### src/rtl/sipo_rx.sv
// Oversampled serial receiver: 8N1 / 8-bit-plus-parity frames to a byte.
// Bit timing advances only on i_sample_tick; outputs are registered.
module sipo_rx #(
  parameter int OSR         = 16,
  parameter int SYNC_STAGES = 2
) (
  input  logic       i_clk,
  input  logic       i_arst_n,
  input  logic       i_sample_tick,
  input  logic       i_rx,
  input  logic       i_par_en,
  input  logic       i_par_odd,
  output logic [7:0] o_data,
  output logic       o_data_valid,
  output logic       o_par_err,
  output logic       o_frame_err,
  output logic       o_busy
);

  localparam int TW = $clog2(OSR);
  localparam logic [TW-1:0] TICK_MID = TW'(OSR / 2 - 1);
  localparam logic [TW-1:0] TICK_END = TW'(OSR - 1);
  localparam logic [TW-1:0] TICK_ONE = TW'(1);
  localparam logic [TW-1:0] TICK_ZERO = TW'(0);

  typedef enum logic [2:0] {
    S_IDLE   = 3'd0,
    S_START  = 3'd1,
    S_DATA   = 3'd2,
    S_PARITY = 3'd3,
    S_STOP   = 3'd4
  } state_t;

  function automatic logic f_xor8(input logic [7:0] d);
    return ^d;
  endfunction

  logic [SYNC_STAGES-1:0] r_sync;
  state_t                 r_state;
  logic [TW-1:0]          r_tick_cnt;
  logic [2:0]             r_bit_cnt;
  logic [7:0]             r_shift;
  logic                   r_par_en;
  logic                   r_par_odd;
  logic                   r_par_bit;
  logic                   r_armed;

  state_t        w_state_nxt;
  logic [TW-1:0] w_tick_nxt;
  logic [2:0]    w_bit_nxt;
  logic [7:0]    w_shift_nxt;
  logic          w_par_bit_nxt;
  logic          w_armed_nxt;
  logic          w_latch;
  logic          w_done;
  logic          w_rx_s;
  logic          w_par_err;

  assign w_rx_s    = r_sync[SYNC_STAGES-1];
  assign w_par_err = r_par_en & ((f_xor8(r_shift) ^ r_par_bit) != r_par_odd);

  // Next-state and counter/datapath update, evaluated only on sample ticks
  always_comb begin
    w_state_nxt   = r_state;
    w_tick_nxt    = r_tick_cnt;
    w_bit_nxt     = r_bit_cnt;
    w_shift_nxt   = r_shift;
    w_par_bit_nxt = r_par_bit;
    w_armed_nxt   = r_armed;
    w_latch       = 1'b0;
    w_done        = 1'b0;
    if (i_sample_tick) begin
      case (r_state)
        S_IDLE: begin
          if (w_rx_s) begin
            w_armed_nxt = 1'b1;
          end else if (r_armed) begin
            w_state_nxt = S_START;
            w_tick_nxt  = TICK_ZERO;
            w_latch     = 1'b1;
          end else begin
            w_armed_nxt = 1'b0;
          end
        end
        S_START: begin
          if (r_tick_cnt == TICK_MID) begin
            w_tick_nxt  = TICK_ZERO;
            w_state_nxt = w_rx_s ? S_IDLE : S_DATA;
          end else begin
            w_tick_nxt = r_tick_cnt + TICK_ONE;
          end
        end
        S_DATA: begin
          if (r_tick_cnt == TICK_END) begin
            w_tick_nxt  = TICK_ZERO;
            w_shift_nxt = {w_rx_s, r_shift[7:1]};
            if (r_bit_cnt == 3'd7) begin
              w_bit_nxt   = 3'd0;
              w_state_nxt = r_par_en ? S_PARITY : S_STOP;
            end else begin
              w_bit_nxt = r_bit_cnt + 3'd1;
            end
          end else begin
            w_tick_nxt = r_tick_cnt + TICK_ONE;
          end
        end
        S_PARITY: begin
          if (r_tick_cnt == TICK_END) begin
            w_tick_nxt    = TICK_ZERO;
            w_par_bit_nxt = w_rx_s;
            w_state_nxt   = S_STOP;
          end else begin
            w_tick_nxt = r_tick_cnt + TICK_ONE;
          end
        end
        S_STOP: begin
          if (r_tick_cnt == TICK_END) begin
            w_tick_nxt  = TICK_ZERO;
            w_state_nxt = S_IDLE;
            w_done      = 1'b1;
            // A low stop bit disarms start detection until the line is seen high.
            w_armed_nxt = w_rx_s;
          end else begin
            w_tick_nxt = r_tick_cnt + TICK_ONE;
          end
        end
        default: begin
          w_state_nxt = S_IDLE;
          w_tick_nxt  = TICK_ZERO;
          w_bit_nxt   = 3'd0;
        end
      endcase
    end else begin
      w_state_nxt = r_state;
    end
  end

  // Line synchronizer, FSM state, counters and frame-local registers
  always_ff @(posedge i_clk or negedge i_arst_n) begin
    if (!i_arst_n) begin
      r_sync     <= {SYNC_STAGES{1'b1}};
      r_state    <= S_IDLE;
      r_tick_cnt <= TICK_ZERO;
      r_bit_cnt  <= 3'd0;
      r_shift    <= 8'h00;
      r_par_en   <= 1'b0;
      r_par_odd  <= 1'b0;
      r_par_bit  <= 1'b0;
      r_armed    <= 1'b1;
    end else begin
      r_sync     <= {r_sync[SYNC_STAGES-2:0], i_rx};
      r_state    <= w_state_nxt;
      r_tick_cnt <= w_tick_nxt;
      r_bit_cnt  <= w_bit_nxt;
      r_shift    <= w_shift_nxt;
      r_par_bit  <= w_par_bit_nxt;
      r_armed    <= w_armed_nxt;
      if (w_latch) begin
        r_par_en  <= i_par_en;
        r_par_odd <= i_par_odd;
      end
    end
  end

  // Registered outputs; results land the cycle after the stop-bit sample
  always_ff @(posedge i_clk or negedge i_arst_n) begin
    if (!i_arst_n) begin
      o_data       <= 8'h00;
      o_data_valid <= 1'b0;
      o_par_err    <= 1'b0;
      o_frame_err  <= 1'b0;
      o_busy       <= 1'b0;
    end else begin
      o_data_valid <= w_done;
      o_busy       <= (w_state_nxt != S_IDLE);
      if (w_done) begin
        o_data      <= r_shift;
        o_par_err   <= w_par_err;
        o_frame_err <= ~w_rx_s;
      end
    end
  end

endmodule

### config.mk
export PLATFORM = ihp-sg13g2
export DESIGN_NAME = sipo_rx
export DESIGN_NICKNAME = d
export VERILOG_FILES = /design/src/rtl/sipo_rx.sv
export SDC_FILE = /design/constraint.sdc
export NUM_CORES = 1
export LEC_CHECK = 0
export ABC_AREA = 0
export ABC_CLOCK_PERIOD_IN_PS = 1000
export BUFFER_PORTS_ARGS = -buffer_cell sg13g2_buf_2
export CORE_MARGIN = 20
export CORE_UTILIZATION = 45
export DETAILED_ROUTE_END_ITERATION = 6
export PLACE_DENSITY = 0.68
export SYNTH_ARGS = -nofsm -noshare
export SYNTH_HDL_FRONTEND = slang
export SYNTH_SLANG_ARGS = --single-unit
export TNS_END_PERCENT = 30
### constraint.sdc
create_clock -name i_clk -period 1 [get_ports i_clk]
set_input_delay 0.2 -clock i_clk [delete_from_list [all_inputs] [get_ports i_clk]]
set_output_delay 0.2 -clock i_clk [all_outputs]
set_load 0.02 [all_outputs]
==> qor.yml, run 1 <==
pwr:
  peakVddDrop_mv: 11.5
  p_leak_nw: 196
  power.density_mw_per_mm2: 995
  power_w: 0.00379
critical_path:
  slowest_stage: "and4_2"
  required_ns: 1.10
  cp_data_arrival_time_ns: 1.13
  timing.rr.end: "o_data[5]"
  path_max_fanout: 8
  crit_path_end_kind: "register"
  worstSetupPathType: "register to register"
  cp-start-kind: "register"
  crit_path_max_incr_delay_ns: 0.21
  reg2reg_depth: 5
  ff2ff_setup_slack_ns: -0.03
  worstReg2RegStart: "r_tick_cnt[3]"
  cp_cell_sequence: "and4_2, nand4_1, buf_4, buf_1, mux2_1"
grt:
  track_usage_pct: 5.04
  grt_max_degree: 9
  grt_first_pass_wirelength_um: 8500
  grt_overflow_total: 0
  grt_pass1_vias: 1330
  grt_antenna_before_repair: 0
cts:
  cts_tree: "done"
  clk_latency_ns: 0.22
  cts_root_buf: "buf_4"
  cts_buffers: 9
  clkTransAtPathRegs_ns: 0.04
  cts_sinks: 36
  htreeDepth: 3
  clockBufferDepth: 2
finish:
  insertedDiodeCount: 0
  synthToLayoutAreaGrowth_pct: 21.3
  nets: 231
  regArea_mm2: 0.00177
  drive_gt1_share_pct: 23.8
  fillCellCount: 355
  multi_input_area_mm2: 0.00128
  final_util_pct: 57.8
  stdcell_area_mm2: 0.00381
routing:
  ant_nets: 0
  vias: 1415
  wl_metal2_um: 3290
  via_per_inst: 6.23
  routed_wl_um: 5510
  dr_wl_metal4_um: 132
  drt_iter0_drc: 54
  wl_metal3_um: 2080
  first_pass_iters: 4
  wire_per_inst_um: 24.3
  drc: 0
yosys:
  avgSynthCellArea_um2: 19.8
  synth_area_leaders: "dfrbpq_1 (56%), mux2_1 (11%), o21ai_1 (6.1%), xnor2_1 (3.7%), nand2_1 (2.8%)"
  synth_cells: 159
  ys.flop_type: "dfrbpq_1"
  yosysWarnings: 1
  syn_area_mm2: 0.00314
  ys_ff_latch: 36
  yosysUniqueCellTypes: 28
  ys_seq_area_share_pct: 56.2
  synth_top_area_cell: "dfrbpq_1"
  synth_nets: 165
  synth.top_cell.area_share_pct: 56.2
floorplan:
  n_tap_cell: 0
  die_y_um: 124
  die-area_mm2: 0.0153
  start_util_pct: 47.6
  core_area_mm2: 0.00659
  die_w_um: 124
  row_count: 21
  io_pins: 18
hold_path:
  hold_path_class: "primary input to register"
  holdPathStages: 2
  min_from: "i_rx"
  min_to: "r_sync[0]"
placed_design:
  dpl.hpwl_um: 4160
  place_ws_ns: -0.0381
  placed_area_mm2: 0.00350
  gp_congestion: 0.500
  io_buffers: 17
sta:
  setup_viol: 12
  setup_ws_ns: -0.0290
  finalHoldViolCount: 0
  period_minus_slack_ns: 1.03
  maxSlewHeadroom_pct: 90.7
  fmax_mhz: 972
  fin_skew_ns: 0.00417
  rsz0062_at_grt: "yes"
  tightest_slew_ns: 0.233
  fin_crit_sh_pct: 103
  drv_fanout: 0
  slew_violations: 0
flow_run:
  cap_violations: 0
outcome:
  violations: "setup timing"
  status: "complete, but fails checks"
-- cell usage after synthesis, types with 2 or more instances --
cell,n
nor2_1,6
nor3_1,6
inv_1,9
nor2b_1,2
nor4_1,2
o21ai_1,21
xor2_1,2
nand3_1,4
a22oi_1,2
nand2b_1,3
and3_1,2
a21oi_1,4
mux2_1,19
xnor2_1,8
nand2_1,12
or2_1,2
nand3b_1,4
dfrbpq_1,36
buf_4,3
nand4_1,4
-- what timing repair did --
action                                  4_1_cts  5_1_grt
hold buffers                                  0        0
pin swaps                                    10        5
endpoints found under the setup margin       19       29
setup buffers                                 4        6
resized for setup                            12        9
-- cell families (layout without fill, tap and decap cells) --
family | after synthesis | count (layout) | share of synthesized area (%)
buffers and inverters | 14 | 82 | 3.99
AO/OA/AOI/OAI | 28 | 28 | 8.32
multiplexers | 20 | 20 | 11.6
AND/OR/NAND/NOR | 51 | 51 | 15.3
XOR/XNOR | 10 | 10 | 4.62
flip-flops | 36 | 36 | 56.2
-- per-layer routing --
layer | up-vias | GRT usage [%] | share of wire [%]
Metal1 | 724 | - | -
Metal4 | 3 | 0 | 2.4
Metal3 | 36 | 7.29 | 38
Metal5 | - | 0 | 0.16
Metal2 | 652 | 13.7 | 60
-- area by class of cell --
cell class	instances	area share, %
multi-input cells	109	33.7
flip-flops and latches	36	46.5
repair buffers	60	14.5
inverters	9	1.29
clock inverters	4	0.571
clock buffers	9	3.43
-- state kept, by name (all words and copies together) (netlist names) --
signal	count
r_par_odd	1
o_data	8
o_data_valid	1
r_state	3
r_tick_cnt	4
r_shift	8
r_bit_cnt	3
o_busy	1
r_sync	2
o_par_err	1
r_par_bit	1
r_par_en	1
r_armed	1
o_frame_err	1
-- per-stage QoR --
step / TNS, ns / std cells / hold WS, ns
final: -0.202 / 227 / 0.0779
after global routing: -1.26 / 227 / 0.0543
after CTS: -0.0683 / 223 / 0.0713
after detailed placement: -0.258 / 206 / 0.190
after global placement: -0.0571 / 206 / 0.187
after floorplan: -0.326 / 159 / 0.184
-- how the worst max path moves through the flow --
stage                        startpoint             to  slack, ns  depth (start not counted)
after global routing      r_tick_cnt[3]   r_bit_cnt[2]      -0.09                          6
after detailed placement     r_state[1]  r_tick_cnt[1]      -0.04                          6
final                     r_tick_cnt[3]      o_data[5]      -0.03                          5
after floorplan           r_tick_cnt[0]      o_par_err      -0.04                          6
after global placement       r_state[1]       r_par_en      -0.02                          5
after CTS                 r_tick_cnt[3]      o_data[7]      -0.02                          5
-- placed cells by master (no fill, tap or decap), types with 5 or more instances in the layout --
master / count
xnor2_1: 8
dfrbpq_1: 31
o21ai_1: 21
buf_1: 29
inv_1: 13
mux2_1: 19
nand2_1: 10
nor3_1: 5
buf_2: 25
buf_4: 12
dfrbpq_2: 5
-- critical path: cells and delay by family (launching register included) --
family	cells	cell delay (ns)
buffers and inverters	2	0.23
DFF	1	0.19
muxes	1	0.13
and+or+nand+nor	2	0.36
-- report_power, final --
part / total [W] / internal (W) / switching (W)
Sequential: 0.00236 / 0.00224 / 0.000120
Clock: 0.000659 / 0.000341 / 0.000318
Combinational: 0.000773 / 0.000354 / 0.000419
Total: 0.00379 / 0.00293 / 0.000858
Note: power is estimated with default switching activity, not from simulation.
==> run 2, diff against run 1 <==
- GPL_TIMING_DRIVEN: unset -> 0
- SLEW_MARGIN: unset -> 30
==> run 2 against run 1 <==
Compared with the run above:
- the flow still finishes with violations (setup timing)
- sequential share of layout area up 0.092 points
- utilization down 0.055 points
- clock skew up 0.0042 ns
- worst setup slack worse by 0.10 ns
- die area unchanged
- first-iteration DRC count up 80%
- critical endpoint is now r_bit_cnt[2]
==> qor.yml, run 2 (synthesis gave the netlist of run 1 again) <==
outcome:
  status: "complete, but fails checks"
  violations: "setup timing"
floorplan:
  start_util_pct: 47.6
  row_count: 21
  die_y_um: 124
  io_pins: 18
  n_tap_cell: 0
  die-area_mm2: 0.0153
  core_area_mm2: 0.00659
  die_w_um: 124
routing:
  first_pass_iters: 4
  routed_wl_um: 5640
  vias: 1377
  drt_iter0_drc: 97
  wire_per_inst_um: 26.3
  drc: 0
  via_per_inst: 6.40
  ant_nets: 0
sta:
  slew_violations: 0
  setup_ws_ns: -0.130
  drv_fanout: 0
  fmax_mhz: 885
  tightest_slew_ns: 0.238
  maxSlewHeadroom_pct: 90.5
  rsz0062_at_grt: "yes"
  fin_crit_sh_pct: 113
  fin_skew_ns: 0.00834
  setup_viol: 27
  hold_slack_ns: 0.0783
  period_minus_slack_ns: 1.13
  finalHoldViolCount: 0
finish:
  insertedDiodeCount: 0
  nets: 219
  layout_commonest_cell: "dfrbpq_1"
  reg_top3: "o_data x8, r_shift x8, r_tick_cnt x4"
  synthToLayoutAreaGrowth_pct: 21.2
  fillCellCount: 340
  final_util_pct: 57.7
  final_cells: 215
  drive_gt1_share_pct: 25.1
  layout_common_cells: "dfrbpq_1 (30), buf_2 (21), o21ai_1 (21), mux2_1 (19), buf_1 (19)"
hold_path:
  hold_path_class: "primary input to register"
critical_path:
  crit_path_end_kind: "register"
  required_ns: 1.09
  path_max_fanout: 8
  worstSetupPathType: "register to register"
  cp_data_arrival_time_ns: 1.22
  cp-start-kind: "register"
placed_design:
  io_buffers: 17
  gp_congestion: 0.504
  dpl.hpwl_um: 3750
  place_ws_ns: -0.513
  place_inst: 185
grt:
  grt_first_pass_wirelength_um: 8280
  grt_pass1_vias: 1270
  track_usage_pct: 5.07
  grt_max_degree: 9
  grt_overflow_total: 0
  grt_antenna_before_repair: 0
cts:
  cts_sinks: 36
  clockBufferDepth: 2
  cts_root_buf: "buf_4"
  cts_buffers: 9
  clk_latency_ns: 0.23
  ctsHoldBuffers: 0
  cts_tree: "done"
  htreeDepth: 3
  clkTransAtPathRegs_ns: 0.04
pwr:
  power.density_mw_per_mm2: 1000
  p_leak_nw: 199
  power_w: 0.00381
  peakVddDrop_mv: 9.48
flow_run:
  cap_violations: 0
run 2: metal layers:
metal / share of wire [%] / wire (µm) / vias up / global-route usage [%]
Metal5: 0 / 0 / - / 0
Metal4: 5.3 / 300 / 0 / 0
Metal3: 40 / 2250 / 62 / 7.26
Metal2: 55 / 3090 / 618 / 13.9
Metal1: - / - / 697 / -
run 2: critical path, cell delays in order (launching register included):
cell and delay [ns]:
dfrbpq_2 0.22, and4_2 0.23, nand2_2 0.08, nor3_2 0.13
buf_8 0.11, buf_16 0.07, nand4_1 0.08, o21ai_1 0.07
run 2: path summary, 6_finish.rpt:
| check | start | end | slack [ns] | cells past startpoint |
|---|---|---|---|---|
| max | r_tick_cnt[3] | r_bit_cnt[2] | -0.13 | 7 |
| min | i_rx | r_sync[0] | 0.08 | 2 |
| max reg2reg | r_tick_cnt[3] | r_bit_cnt[2] | -0.13 | 7 |
| min reg2reg | r_sync[0] | r_sync[1] | 0.20 | 0 |
| max in group asynchronous | i_arst_n | o_data[5] | 0.31 | 3 |
| min in group asynchronous | i_arst_n | r_state[2] | 0.36 | 2 |
run 2: repair_timing:
item | CTS | global route
setup buffers | 9 | 11
pin swaps | 7 | 12
gates resized for setup | 24 | 10
setup endpoints to repair | 33 | 31
run 2: through the flow:
stage / cell area, µm² / TNS [ns]
after floorplan: 3140 / -0.326
after global placement: 3290 / -2.09
after detailed placement: 3360 / -9.81
after CTS: 3680 / -2.51
after global routing: 3810 / -4.37
final: 3810 / -2.29
run 2: report_power, final:
| part | internal, W | switching (W) | total (W) |
|---|---|---|---|
| sequential | 0.00224 | 0.000172 | 0.00241 |
| combinational | 0.000335 | 0.000378 | 0.000713 |
| clock | 0.000341 | 0.000343 | 0.000684 |
| total | 0.00292 | 0.000892 | 0.00381 |
run 2: area by class of cell:
cell class	instances	area (µm²)	share of cell area [%]
Inverter	9	50.8	1.33
Buffer	3	47.2	1.24
Timing Repair Buffer	45	495	13.0
Multi-Input combinational cell	109	1290	33.8
Clock buffer	9	131	3.43
Clock inverter	4	21.8	0.572
Sequential cell	36	1770	46.6
==> run 3, diff against run 2 <==
- CORE_MARGIN: 20 -> unset
==> run 3 against run 2 <==
Compared with the run above:
- the run still ends with setup timing unresolved
- largest cell class unchanged
- sequential cell count unchanged
- critical path type unchanged
- final area down 1.3%
- clock power down 1%
- die area down 7.9%
- largest power group unchanged
- clock skew down 0.0047 ns
- wire length down 8.0%
- sequential power about the same
- register-to-register slack about the same
- non-clock buffer count down 1
==> qor.yml, run 3 (synthesis gave the netlist of run 1 again) <==
outcome:
  status: "complete, but fails checks"
  violations: "setup timing"
grt:
  grt_overflow_total: 0
  track_usage_pct: 5.35
  grt_pass1_vias: 1315
  grt_max_degree: 9
  grt_first_pass_wirelength_um: 8130
  grt_antenna_before_repair: 0
routing:
  drt_iter0_drc: 84
  drc: 0
  vias: 1305
  wire_per_inst_um: 24.3
  first_pass_iters: 4
  routed_wl_um: 5190
  ant_nets: 0
  via_per_inst: 6.10
cts:
  ctsHoldBuffers: 0
  cts_buffers: 9
  cts_sinks: 36
  clkTransAtPathRegs_ns: 0.04
  htreeDepth: 3
  cts_tree: "done"
  clockBufferDepth: 2
  cts_root_buf: "buf_4"
  clk_latency_ns: 0.22
finish:
  final_util_pct: 57.0
  final_cells: 214
  nets: 218
  synthToLayoutAreaGrowth_pct: 19.6
  insertedDiodeCount: 0
  layout_common_cells: "dfrbpq_1 (29), buf_2 (23), o21ai_1 (21), mux2_1 (19), buf_1 (19)"
  drive_gt1_share_pct: 25.7
  fillCellCount: 341
  layout_commonest_cell: "dfrbpq_1"
  reg_top3: "o_data x8, r_shift x8, r_tick_cnt x4"
floorplan:
  die_w_um: 119
  die_y_um: 119
  io_pins: 18
  n_tap_cell: 0
  die-area_mm2: 0.0141
  start_util_pct: 47.6
  core_area_mm2: 0.00659
  row_count: 21
flow_run:
  cap_violations: 0
critical_path:
  cp-start-kind: "register"
  path_max_fanout: 4
  crit_path_end_kind: "register"
  slowest_stage: "and4_2"
  cp_data_arrival_time_ns: 1.23
  worstSetupPathType: "register to register"
  critical_path_buf_inv_count: 1
  crit_path_max_incr_delay_ns: 0.22
  required_ns: 1.11
  reg2reg_depth: 6
  worst-path-stages: 6
  cp_cell_sequence: "and4_2, nand4_1, buf_2, nor3_2, mux2_1, a21o_1"
  crit_family: "simple AND/OR/NAND/NOR gates"
sta:
  fmax_mhz: 896
  finalHoldViolCount: 0
  fin_skew_ns: 0.00368
  fin_crit_sh_pct: 112
  period_minus_slack_ns: 1.12
  drv_fanout: 0
  setup_viol: 23
  rsz0062_at_grt: "yes"
  setup_ws_ns: -0.116
  tightest_slew_ns: 0.231
  maxSlewHeadroom_pct: 90.8
  slew_violations: 0
pwr:
  power_w: 0.00375
  p_leak_nw: 203
  peakVddDrop_mv: 6.03
  power.density_mw_per_mm2: 999
placed_design:
  place_inst: 185
  place_ws_ns: -0.513
  dpl.hpwl_um: 3530
  io_buffers: 17
  gp_congestion: 0.455
hold_path:
  hold_path_class: "primary input to register"
  holdPathStages: 2
[run 3: cell count changes in the layout (fill, tap and decap cells not counted), sizes merged]
cell / previous run / this run
buf: 57 / 56
[run 3: metal layers]
layer | track usage [%] | wire [µm] | vias to the layer above
Metal3 | 7.93 | 2190 | 25
Metal1 | - | - | 693
Metal5 | 0 | 0 | -
Metal4 | 0.0678 | 78 | 0
Metal2 | 14.2 | 2930 | 587
[run 3: layout make-up]
cell class,instances,area (µm²),share of cell area [%]
Buffer,3,38.1,1.01
Clock inverter,4,21.8,0.579
Inverter,9,50.8,1.35
Multi-Input combinational cell,109,1290,34.3
Timing Repair Buffer,44,452,12.0
Sequential cell,36,1780,47.3
Clock buffer,9,131,3.48
[run 3: report_power, final]
group	total (W)	internal [W]	switching, W
Sequential	0.00240	0.00225	0.000150
Combinational	0.000684	0.000317	0.000367
Clock	0.000675	0.000341	0.000334
Total	0.00375	0.00290	0.000851
[run 3: worst paths after layout]
check / slack (ns) / start / endpoint
worst max-delay path: -0.12 / r_tick_cnt[3] / o_par_err
worst min-delay path: 0.08 / i_rx / r_sync[0]
worst max register to register: -0.12 / r_tick_cnt[3] / o_par_err
worst min register to register: 0.20 / r_sync[0] / r_sync[1]
max in group asynchronous: 0.31 / i_arst_n / o_data[5]
min in group asynchronous: 0.39 / i_arst_n / r_bit_cnt[0]
[run 3: stage by stage]
step	cell area, µm²	setup TNS (ns)	hold WS (ns)
global route	3760	-3.18	0.0560
finish	3760	-1.42	0.0798
floorplan	3140	-0.326	0.184
detailed placement	3360	-9.70	0.187
CTS	3670	-2.63	0.0716
global placement	3290	-2.12	0.187
[run 3: repair_timing]
item	4_1_cts	5_1_grt
gates resized for setup	20	11
endpoints found under the setup margin	33	30
setup buffers	8	12
pin swaps	8	6
